**config.mk**
```make
export PLATFORM = asap7
export DESIGN_NAME = tx_lane_distributor
export DESIGN_NICKNAME = d
export VERILOG_FILES = /design/src/rtl/tx_pcs_pkg.sv /design/src/rtl/lane_align_tracker.sv /design/src/rtl/tx_lane_distributor.sv
export SDC_FILE = /design/constraint.sdc
export NUM_CORES = 2
export LEC_CHECK = 0
export BUFFER_PORTS_ARGS = -buffer_cell BUFx4_ASAP7_75t_R
export CELL_PAD_IN_SITES_DETAIL_PLACEMENT = 0
export CELL_PAD_IN_SITES_GLOBAL_PLACEMENT = 1
export CORE_UTILIZATION = 40
export CORNER = BC
export DETAILED_ROUTE_END_ITERATION = 8
export PLACE_DENSITY_LB_ADDON = 0.1
export SLEW_MARGIN = 20
export SYNTH_ARGS = -nofsm -noshare
export SYNTH_HDL_FRONTEND = slang
export SYNTH_HIERARCHICAL = 1
export SYNTH_MINIMUM_KEEP_SIZE = 0
export SYNTH_SLANG_ARGS = --single-unit
```
**constraint.sdc**
```tcl
# times in ps, capacitances in fF
create_clock -name i_clock -period 511 [get_ports i_clock]
set_input_delay 102.2 -clock i_clock [delete_from_list [all_inputs] [get_ports i_clock]]
set_output_delay 102.2 -clock i_clock [all_outputs]
set_load 1 [all_outputs]
```
**src/rtl/tx_pcs_pkg.sv**
```systemverilog
// rtl/tx_pcs_pkg.sv - shared constants and lane helpers for the TX PCS lane path
// Purpose: coded-block widths, maximum lane count, lane-index width and
//          MSB-first lane slice helpers shared by the lane distributor files.
// Ports:   none (package).
package tx_pcs_pkg;

  localparam int NB_DATA_CODED  = 66;
  localparam int NB_DATA_TAGGED = NB_DATA_CODED + 1;
  localparam int MAX_LANES      = 20;

  // Width of an index that addresses lanes 0..n_lanes-1.
  function automatic int lane_idx_width(input int n_lanes);
    return (n_lanes <= 1) ? 1 : $clog2(n_lanes);
  endfunction

  // LSB position of a lane inside a lane bus; lane 0 occupies the MSBs.
  function automatic int lane_lsb(input int lane, input int n_lanes, input int nb);
    return (n_lanes - 1 - lane) * nb;
  endfunction

endpackage

```
**src/rtl/lane_align_tracker.sv**
```systemverilog
// rtl/lane_align_tracker.sv - aligner-tag run tracking, realign pulse/count and lock
// Purpose: detects the start of a tagged run, flags a realign when it lands
//          mid-group, keeps a saturating realign count and the lock flag.
// Ports:
//   i_clock, i_reset        clock, asynchronous active-low reset
//   i_enable                freeze when low (pulse forced low)
//   i_accept, i_tag         accepted block strobe and its tag
//   i_at_boundary           write index is at slot 0
//   i_group_done            a group completes on this accept
//   i_group_all/i_group_any all / any active tags of that group set
//   o_realign_now           combinational realign decision for this accept
//   o_realign               registered one-cycle realign pulse
//   o_realign_count         saturating realign count
//   o_lock                  tag groups aligned to lane 0
module lane_align_tracker
  import tx_pcs_pkg::*;
#(
  parameter int NB_ERR_CNT = 8
) (
  input  logic                  i_clock,
  input  logic                  i_reset,
  input  logic                  i_enable,
  input  logic                  i_accept,
  input  logic                  i_tag,
  input  logic                  i_at_boundary,
  input  logic                  i_group_done,
  input  logic                  i_group_all,
  input  logic                  i_group_any,
  output logic                  o_realign_now,
  output logic                  o_realign,
  output logic [NB_ERR_CNT-1:0] o_realign_count,
  output logic                  o_lock
);

  logic prev_tag;

  // A run starting at slot 0 is already aligned; only mid-group starts realign.
  assign o_realign_now = i_accept & i_tag & ~prev_tag & ~i_at_boundary;

  always_ff @(posedge i_clock or negedge i_reset) begin
    if (!i_reset) begin
      prev_tag        <= 1'b0;
      o_realign       <= 1'b0;
      o_realign_count <= '0;
      o_lock          <= 1'b0;
    end else if (!i_enable) begin
      o_realign <= 1'b0;
    end else begin
      o_realign <= o_realign_now;
      if (i_accept) prev_tag <= i_tag;
      if (o_realign_now) begin
        if (o_realign_count != '1) o_realign_count <= o_realign_count + NB_ERR_CNT'(1);
        o_lock <= 1'b0;
      end else if (i_group_done) begin
        // An all-untagged group leaves lock unchanged; mixed tags drop it.
        if (i_group_all)      o_lock <= 1'b1;
        else if (i_group_any) o_lock <= 1'b0;
      end
    end
  end

endmodule

```
**src/rtl/tx_lane_distributor.sv**
```systemverilog
// rtl/tx_lane_distributor.sv - gathers tagged 66b blocks into an N-lane bus
// Purpose: collects coded blocks into a shadow buffer, publishes a full group
//          on the lane bus with a one-cycle o_valid, supports a run-time
//          active lane count and realigns groups on aligner-tag run starts.
// Ports:
//   i_clock, i_reset     clock, asynchronous active-low reset
//   i_enable             freeze all state when low
//   i_valid, i_data      input block strobe and coded block
//   i_tag                aligner tag of the block
//   i_rf_active_lanes    requested active lane count (0 / too large -> N_LANES)
//   o_data, o_tag_bus    lane bus and per-lane tags, lane 0 in MSBs
//   o_valid              one-cycle pulse per completed group
//   o_lock               tag groups aligned to lane 0
//   o_realign            one-cycle pulse on realign
//   o_realign_count      saturating realign count
module tx_lane_distributor
  import tx_pcs_pkg::*;
#(
  parameter int NB_DATA_CODED = 66,
  parameter int N_LANES       = MAX_LANES,
  parameter int NB_ERR_CNT    = 8
) (
  input  logic                             i_clock,
  input  logic                             i_reset,
  input  logic                             i_enable,
  input  logic                             i_valid,
  input  logic [NB_DATA_CODED-1:0]         i_data,
  input  logic                             i_tag,
  input  logic [$clog2(N_LANES):0]         i_rf_active_lanes,
  output logic [NB_DATA_CODED*N_LANES-1:0] o_data,
  output logic [N_LANES-1:0]               o_tag_bus,
  output logic                             o_valid,
  output logic                             o_lock,
  output logic                             o_realign,
  output logic [NB_ERR_CNT-1:0]            o_realign_count
);

  localparam int NB_IDX = lane_idx_width(N_LANES);
  localparam int NB_ACT = $clog2(N_LANES) + 1;
  localparam logic [NB_ACT-1:0] ACT_MAX = NB_ACT'(N_LANES);

  logic [NB_DATA_CODED-1:0]         shadow [N_LANES];
  logic [N_LANES-1:0]               tag_sh;   // indexed by lane number
  logic [NB_IDX-1:0]                wr_idx;
  logic [NB_ACT-1:0]                act_q, act_req, act_eff;
  logic [NB_DATA_CODED*N_LANES-1:0] grp_data;
  logic [N_LANES-1:0]               grp_tags;
  logic                             grp_all, grp_any;
  logic                             accept, at_boundary, last_slot, grp_done, realign_now;

  assign accept      = i_enable & i_valid;
  assign at_boundary = (wr_idx == '0);
  assign last_slot   = (NB_ACT'(wr_idx) == act_eff - NB_ACT'(1));
  // A realign always restarts at slot 0, so it never completes a group.
  assign grp_done    = accept & last_slot & ~realign_now;

  // The lane count is taken live at slot 0 and held for the rest of the group.
  always_comb begin
    act_req = i_rf_active_lanes;
    if (i_rf_active_lanes == '0 || i_rf_active_lanes > ACT_MAX) act_req = ACT_MAX;
    act_eff = at_boundary ? act_req : act_q;
  end

  // Completed group image: shadow slots plus the block arriving now in the
  // last slot; lanes beyond the active count are zero.
  always_comb begin
    grp_data = '0;
    grp_tags = '0;
    grp_all  = 1'b1;
    grp_any  = 1'b0;
    for (int l = 0; l < N_LANES; l++) begin
      if (NB_ACT'(l) < act_eff) begin
        grp_data[lane_lsb(l, N_LANES, NB_DATA_CODED) +: NB_DATA_CODED] =
          (NB_IDX'(l) == wr_idx) ? i_data : shadow[l];
        grp_tags[N_LANES-1-l] = (NB_IDX'(l) == wr_idx) ? i_tag : tag_sh[l];
        grp_all = grp_all & grp_tags[N_LANES-1-l];
        grp_any = grp_any | grp_tags[N_LANES-1-l];
      end
    end
  end

  lane_align_tracker #(
    .NB_ERR_CNT (NB_ERR_CNT)
  ) u_tracker (
    .i_clock         (i_clock),
    .i_reset         (i_reset),
    .i_enable        (i_enable),
    .i_accept        (accept),
    .i_tag           (i_tag),
    .i_at_boundary   (at_boundary),
    .i_group_done    (grp_done),
    .i_group_all     (grp_all),
    .i_group_any     (grp_any),
    .o_realign_now   (realign_now),
    .o_realign       (o_realign),
    .o_realign_count (o_realign_count),
    .o_lock          (o_lock)
  );

  always_ff @(posedge i_clock or negedge i_reset) begin
    if (!i_reset) begin
      for (int l = 0; l < N_LANES; l++) shadow[l] <= '0;
      tag_sh    <= '0;
      wr_idx    <= '0;
      act_q     <= ACT_MAX;
      o_data    <= '0;
      o_tag_bus <= '0;
      o_valid   <= 1'b0;
    end else if (!i_enable) begin
      o_valid <= 1'b0;
    end else begin
      o_valid <= grp_done;
      if (accept) begin
        if (realign_now) begin
          // Drop the partial group; the tagged block opens a new one.
          shadow[0] <= i_data;
          tag_sh[0] <= i_tag;
          wr_idx    <= NB_IDX'(1);
        end else begin
          shadow[wr_idx] <= i_data;
          tag_sh[wr_idx] <= i_tag;
          if (at_boundary) act_q <= act_req;
          if (grp_done) begin
            wr_idx    <= '0;
            o_data    <= grp_data;
            o_tag_bus <= grp_tags;
          end else begin
            wr_idx <= wr_idx + NB_IDX'(1);
          end
        end
      end
    end
  end

endmodule

```
---- Word level (Yosys, flattened, before mapping) ----
Index checks and enable logic that the tools add are counted.
storage, ports and cells
  output and inout bits ................... 1351
  input port bits ......................... 77
  word-level logic and storage cells ...... 277
  register bits ........................... 2703
operators by class
  mux-type cells .......................... 137
  reduce and logical (&&, ||, !) cells .... 12
  $lt $le $gt $ge ......................... 25
  equal/unequal tests ..................... 21
  add/subtract/negate cells ............... 3
  bitwise logic cells ..................... 48
operators with widths
  kind                                                 count
  2-to-1 mux 66 bit                                    42
  bitwise mux 1320 bit                                 1
  demux 66 bit (select 5 bit)                          1
  2-to-1 mux 1 bit                                     87
  < comparator 4 x 6 -> 1 bit (first input constant)   8
  equality test 4 x 5 -> 1 bit (first input constant)  8
  AND 1 bit                                            25
  < comparator 3 x 6 -> 1 bit (first input constant)   4
  < comparator 5 x 6 -> 1 bit (first input constant)   4
  bitwise mux 20 bit                                   1
  equality test 3 x 5 -> 1 bit (first input constant)  4
  equality test 5 bit (first input constant)           4
  OR 1 bit                                             19
  < comparator 1 x 6 -> 1 bit (first input constant)   2
  < comparator 2 x 6 -> 1 bit (first input constant)   2
  2-to-1 mux 6 bit                                     2
  equality test 2 x 5 -> 1 bit (first input constant)  2
  2-to-1 mux 5 bit                                     2
  AND reduction 3 bit                                  3
  adder 8 x 1 -> 8 bit (second input constant)         1
  inequality test 8 bit (second input constant)        1
  equality test 5 x 6 -> 1 bit                         1
  >= comparator 6 bit (second input constant)          1
  > comparator 6 x 5 -> 1 bit (second input constant)  1
  other kinds (17)                                     20

---- Depth between registers and ports, before layout ----
  depth in word-level cells ............... 48
  gate-level depth with buffers ........... 22
  mapped depth without buffers ............ 12

---- Modules after synthesis ----
Netlist, hierarchy kept.
modules (own cells, without submodules)
  module               area an instance (µm²)  times used  sequential area each (µm²)  cells an instance
  tx_lane_distributor  1988.625                1           1020.483                    13951
  lane_align_tracker   8.690                   1           4.170                       62

---- Least setup slack after synthesis ----
No wires, ideal clock.
  path type ............................... register to register
  start ................................... register wr_idx[3]
  end ..................................... register u_tracker.o_lock
  period minus slack after synthesis ...... 460.2 ps
  buffers on the path ..................... 11
  path slack .............................. 50.8 ps
  cell stages (with the launch flop) ...... 23
  data arrival time ....................... 444.9 ps
  cells stage by stage .................... DFFASRHQNx1 > BUFx4f > AND3x2 > NAND2x2 > INVx3 > BUFx12f > BUFx12f > BUFx3 > BUFx2 > BUFx2 > INVx1 > AND4x1 > BUFx2 > BUFx2 > NOR2x1 > BUFx2 > BUFx2 > NAND3x1 > BUFx2 > INVx1 > AND2x2 > OA21x2 > OAI22x1
on the way
  elaborated cells on any way between the ends .. 152
RTL lines
  what                                  line                        text
  start: declaration                    tx_lane_distributor.sv:44   logic [NB_IDX-1:0] wr_idx;
  start signal: assignment              tx_lane_distributor.sv:128  wr_idx <= wr_idx + NB_IDX'(1);
  logical NOT 5 bit                     tx_lane_distributor.sv:52   assign at_boundary = (wr_idx == '0);
  named net at_boundary                 tx_lane_distributor.sv:49   logic accept, at_boundary, last_slot, grp_done, realign_now;
  NOT 1 bit                             lane_align_tracker.sv:38    assign o_realign_now = i_accept & i_tag & ~prev_tag & ~i_at_boundary;
  AND 1 bit                             lane_align_tracker.sv:38
  named net realign_now                 tx_lane_distributor.sv:49
  NOT 1 bit (no source line)            n/a
  AND 1 bit                             tx_lane_distributor.sv:55   assign grp_done = accept & last_slot & ~realign_now;
  named net grp_done                    tx_lane_distributor.sv:49
  nonzero test 2 bit (no source line)   n/a
  AND reduction 3 bit (no source line)  n/a
  end signal: assignment                lane_align_tracker.sv:53    o_lock <= 1'b0;
  end signal: assignment                lane_align_tracker.sv:56    if (i_group_all) o_lock <= 1'b1;
  end signal: assignment                lane_align_tracker.sv:57    else if (i_group_any) o_lock <= 1'b0;
  end: declaration                      lane_align_tracker.sv:32    output logic o_lock
The timed path passes the listed nets, and every way through them passes these cells. The select of a mux whose other input is x is not followed.
A chain may end at the register's enable or synchronous reset.

---- Worst setup path in the final report ----
  start ................................... register wr_idx[1]
  end ..................................... register o_data[611]
on the way
  word-level cells in the longest chain between the ends .. 7
  elaborated cells on any way between the ends .. 14
ends and longest elaborated chain
  what                                  line                        text
  logical NOT 5 bit                     tx_lane_distributor.sv:52
  2-to-1 mux 6 bit                      n/a
  subtractor 6 x 1 -> 6 bit             tx_lane_distributor.sv:53   assign last_slot = (NB_ACT'(wr_idx) == act_eff - NB_ACT'(1));
  equality test 5 x 6 -> 1 bit          tx_lane_distributor.sv:53
  AND 1 bit (2 in series)               tx_lane_distributor.sv:55
  AND reduction 4 bit (no source line)  n/a
  end signal: assignment                tx_lane_distributor.sv:125  o_data <= grp_data;
  end: declaration                      tx_lane_distributor.sv:30   output logic [NB_DATA_CODED*N_LANES-1:0] o_data,
Parallel ways exist; a longest one is shown, timed or not.

==> results.py <==
metrics = {
    "global_routing": {
        "gr-usage-m2_pct": 36.3,
        "grt_remaining_overflow": 0,
        "grt_pass1_wl_um": 90400,
        "busiest_layer": "M2",
        "use_m4_pct": 4.97,
        "grt_usage_pct": 14.3,
        "grt_pass1_vias": 123000,
        "grt_max_degree": 106,
        "grt_use_m3_pct": 27.3,
    },
    "cells_and_area": {
        "synthToLayoutAreaGrowth_pct": 15.4,
        "insertedDiodeCount": 0,
        "drive_above_1_share_pct": 21.1,
        "fin_util_pct": 46.3,
        "layout.cells.non_filler": 18100,
        "nets": 17300,
    },
    "floorplan": {
        "dieWidth_um": 72.7,
        "coreArea_um2": 4980,
        "io_pins": 1428,
        "die_h_um": 72.7,
        "floorplan.rows": 261,
        "die_area_um2": 5280,
        "start_util_pct": 40.1,
    },
    "detailed_routing": {
        "wl_um": 66000,
        "vias_per_cell": 8.49,
        "drc": 0,
        "wl_per_cell_um": 3.65,
        "dr_total_vias": 154000,
        "drtIter0Drc": 4892,
        "antenna_left": 0,
        "first_pass_iters": 5,
    },
    "critical_path": {
        "crit_family": "simple AND/OR/NAND/NOR gates",
        "path_common_cell": "NAND2x2",
        "required_ps": 596,
        "cp_slowest_cell": "AND4x1",
        "path_cells": "AND3x2 > NAND2x2 > INVx4 > OA31x2 > AO32x1 > AOI22x1 > NAND2x2 > BUFx3 > BUFx6f > AND4x1 > AO21x2",
        "path_max_fanout": 87,
        "crit_type": "reg2reg",
        "r2r_start": "wr_idx[1]",
        "worstSetupEndpointType": "register",
        "r2r_slack_ps": 14,
        "slowest_delay_ps": 50,
        "worstSetupStartpointType": "register",
        "reg2reg_depth": 11,
        "path_buf_inv": 3,
        "r2r_end": "o_data[611]",
        "worst_ep_arrival_time_ps": 582,
    },
    "sta": {
        "setup_viol": 0,
        "min_period_ps": 497,
        "finalHoldViolations": 0,
        "fin_worst_skew_ps": 9.76,
        "period_share_pct": 97.3,
        "worstMarginPinSlew_ps": 258,
        "setup_tns_ps": 0,
        "slew_headroom_pct": 19.4,
        "rsz0062_at_grt": "no",
        "whs_ps": 13.9,
        "clock.fmax_mhz": 2010,
        "slew_violations": 0,
    },
    "logic_synthesis": {
        "synth_area_leader_cell": "DFFASRHQNx1",
        "ys.warnings.count": 33,
        "synthTopCellsByArea": "DFFASRHQNx1 (51%), AO21x1 (12%), OA211x2 (7.4%)",
        "ys.flop_type": "DFFASRHQNx1",
        "syn_area_per_cell_um2": 0.143,
        "async_flop_share_pct": 100,
        "syn_area_um2": 2000,
        "synth_top_area_share_pct": 51.3,
        "yosysMostFrequentCell": "DFFASRHQNx1",
        "synthCells": 14000,
        "synth-seq-cells": 2703,
        "synth_commonest_cells": "DFFASRHQNx1 (2703), AO21x1 (2695), BUFx2 (1527), NOR2x1 (1440), INVx1 (1375)",
        "synth-seq-area-share_pct": 51.3,
        "ys_types": 47,
    },
    "cts": {
        "clock-sinks": 2703,
        "clock_latency_ps": 103,
        "clockBufferDepth": 4,
        "cts_resized": 0,
        "cts_made_buffers": 154,
        "htree_levels": 4,
        "root_buffer": "BUFx16f",
        "cts_tree": "built",
        "clk_pin_slew_ps": 18,
    },
    "power_and_ir_drop": {
        "vdd_drop_max_mv": 5.63,
        "swShare_pct": 30.2,
        "power_density_nw_per_um2": 8540,
        "internal_power_uw": 13800,
        "switching_power_uw": 5940,
        "p_leak_uw": 1.28,
        "pwr-share-seq_pct": 41.5,
        "comb_power_share_pct": 20.0,
        "clock_power_share_pct": 38.5,
    },
    "run": {
        "cap_viol_max_count": 0,
    },
    "place": {
        "dp.cells": 17800,
        "port_buffers": 1427,
        "post-dp-hpwl_um": 45100,
        "gp_routability_congestion": 0.591,
    },
    "min_path": {
        "min_path_type": "in2async",
    },
    "outcome": {
        "status": "finished, final reports clean",
    },
}
[layout make-up]
type / instances / area (um2)
tie: 2703 / 118
inverter: 1376 / 60.2
clock buffer: 219 / 76.7
timing repair buffer: 1926 / 203
fill: 26200 / 2670
clock inverter: 52 / 5.38
sequential: 2703 / 1020
tap: 785 / 22.9
multi-input combinational: 8324 / 795
[power by group through the flow]
stage	clock (uW)	combinational, uW	sequential (uW)
finish	7580	3940	8180
global route	7840	4120	8230
CTS	7610	3890	8190
detailed placement	0	3880	8320
global placement	0	3850	8320
floorplan	0	3340	8240
[worst register-to-register path: cells and delay by family (launching register included)]
family | cells | stage delay [ps]
AND/OR/NAND/NOR | 4 | 202
AO/OA/AOI/OAI | 4 | 117
buffers and inverters | 3 | 117
flip-flops | 1 | 44
[per-layer routing]
metal,vias to the layer above,routed length [um]
M6,0,56
M1,51200,-
M5,14,1410
M3,11100,30600
M7,-,0
M4,1173,7950
M2,90200,26000
[cell usage in the layout, fill, tap and decap left out, types with 4 or more instances in the layout]
| master | instances |
|---|---|
| AND2x2 | 17 |
| AND3x1 | 12 |
| AND4x1 | 1272 |
| AND5x1 | 84 |
| AO21x1 | 2694 |
| AO21x2 | 76 |
| AO221x1 | 6 |
| AO32x1 | 6 |
| AOI21x1 | 15 |
| BUFx12 | 19 |
| BUFx16f | 26 |
| BUFx2 | 20 |
| BUFx24 | 144 |
| BUFx3 | 311 |
| BUFx4 | 1426 |
| BUFx6f | 173 |
| BUFx8 | 26 |
| DFFASRHQNx1 | 2703 |
| INVx1 | 1375 |
| INVx3 | 25 |
| INVx4 | 10 |
| INVx5 | 12 |
| NAND2x1 | 1291 |
| NAND2x2 | 6 |
| NAND3x1 | 8 |
| NOR2x1 | 1422 |
| NOR2x2 | 18 |
| NOR3x1 | 4 |
| OA211x2 | 1267 |
| OA21x2 | 21 |
| OAI21x1 | 15 |
| OR2x2 | 13 |
| OR3x1 | 14 |
| OR3x4 | 5 |
| OR4x1 | 7 |
| OR4x2 | 12 |
| OR5x1 | 4 |
| TIEHIx1 | 2703 |
[worst max-delay path by stage]
stage	slack (ps)	cells past startpoint	end	from
4_1_cts	33	11	o_data[387]	wr_idx[4]
3_5_place_dp	31	10	o_data[386]	i_rf_active_lanes[3]
2_1_floorplan	51	22	u_tracker/o_lock	wr_idx[3]
6_report	14	11	o_data[611]	wr_idx[1]
5_1_grt	28	12	o_data[1064]	wr_idx[4]
3_3_place_gp	31	10	o_data[386]	i_rf_active_lanes[3]
[kinds of logic (layout without fill, tap and decap cells)]
group	count (synthesis)	after routing	share of synthesized area, %
xor+xnor	5	5	0.0431
compound gates	4118	4118	20.1
flops	2703	2703	51.3
simple gates	4201	4201	19.6
buf+inv	2984	3573	9.00
other cells	2	2703	0.00438
[per-stage QoR]
stage | total power, uW | setup WS (ps) | instance area, um2
after CTS | 19700 | 32.7 | 2300
after floorplan | 11600 | 50.8 | 2120
final | 19700 | 13.9 | 2310
after detailed placement | 12200 | 30.9 | 2220
after global routing | 20200 | 28.4 | 2310
after global placement | 12200 | 31.4 | 2220
[flip-flops by register name, summed over array words and instances, names as in the netlist]
signal                     cells
u_tracker/o_realign_count      8
o_data                      1320
wr_idx                         5
u_tracker/o_lock               1
act_q                          6
o_tag_bus                     20
u_tracker/o_realign            1
shadow                      1320
u_tracker/prev_tag             1
tag_sh                        20
o_valid                        1
[what timing repair did]
action / CTS / global route
setup endpoints to repair: 0 / 48
hold buffers: 2 / 0
setup buffers: 0 / 6
endpoints found under the hold margin: 5 / 0
Note: power is estimated with default switching activity, not from simulation.
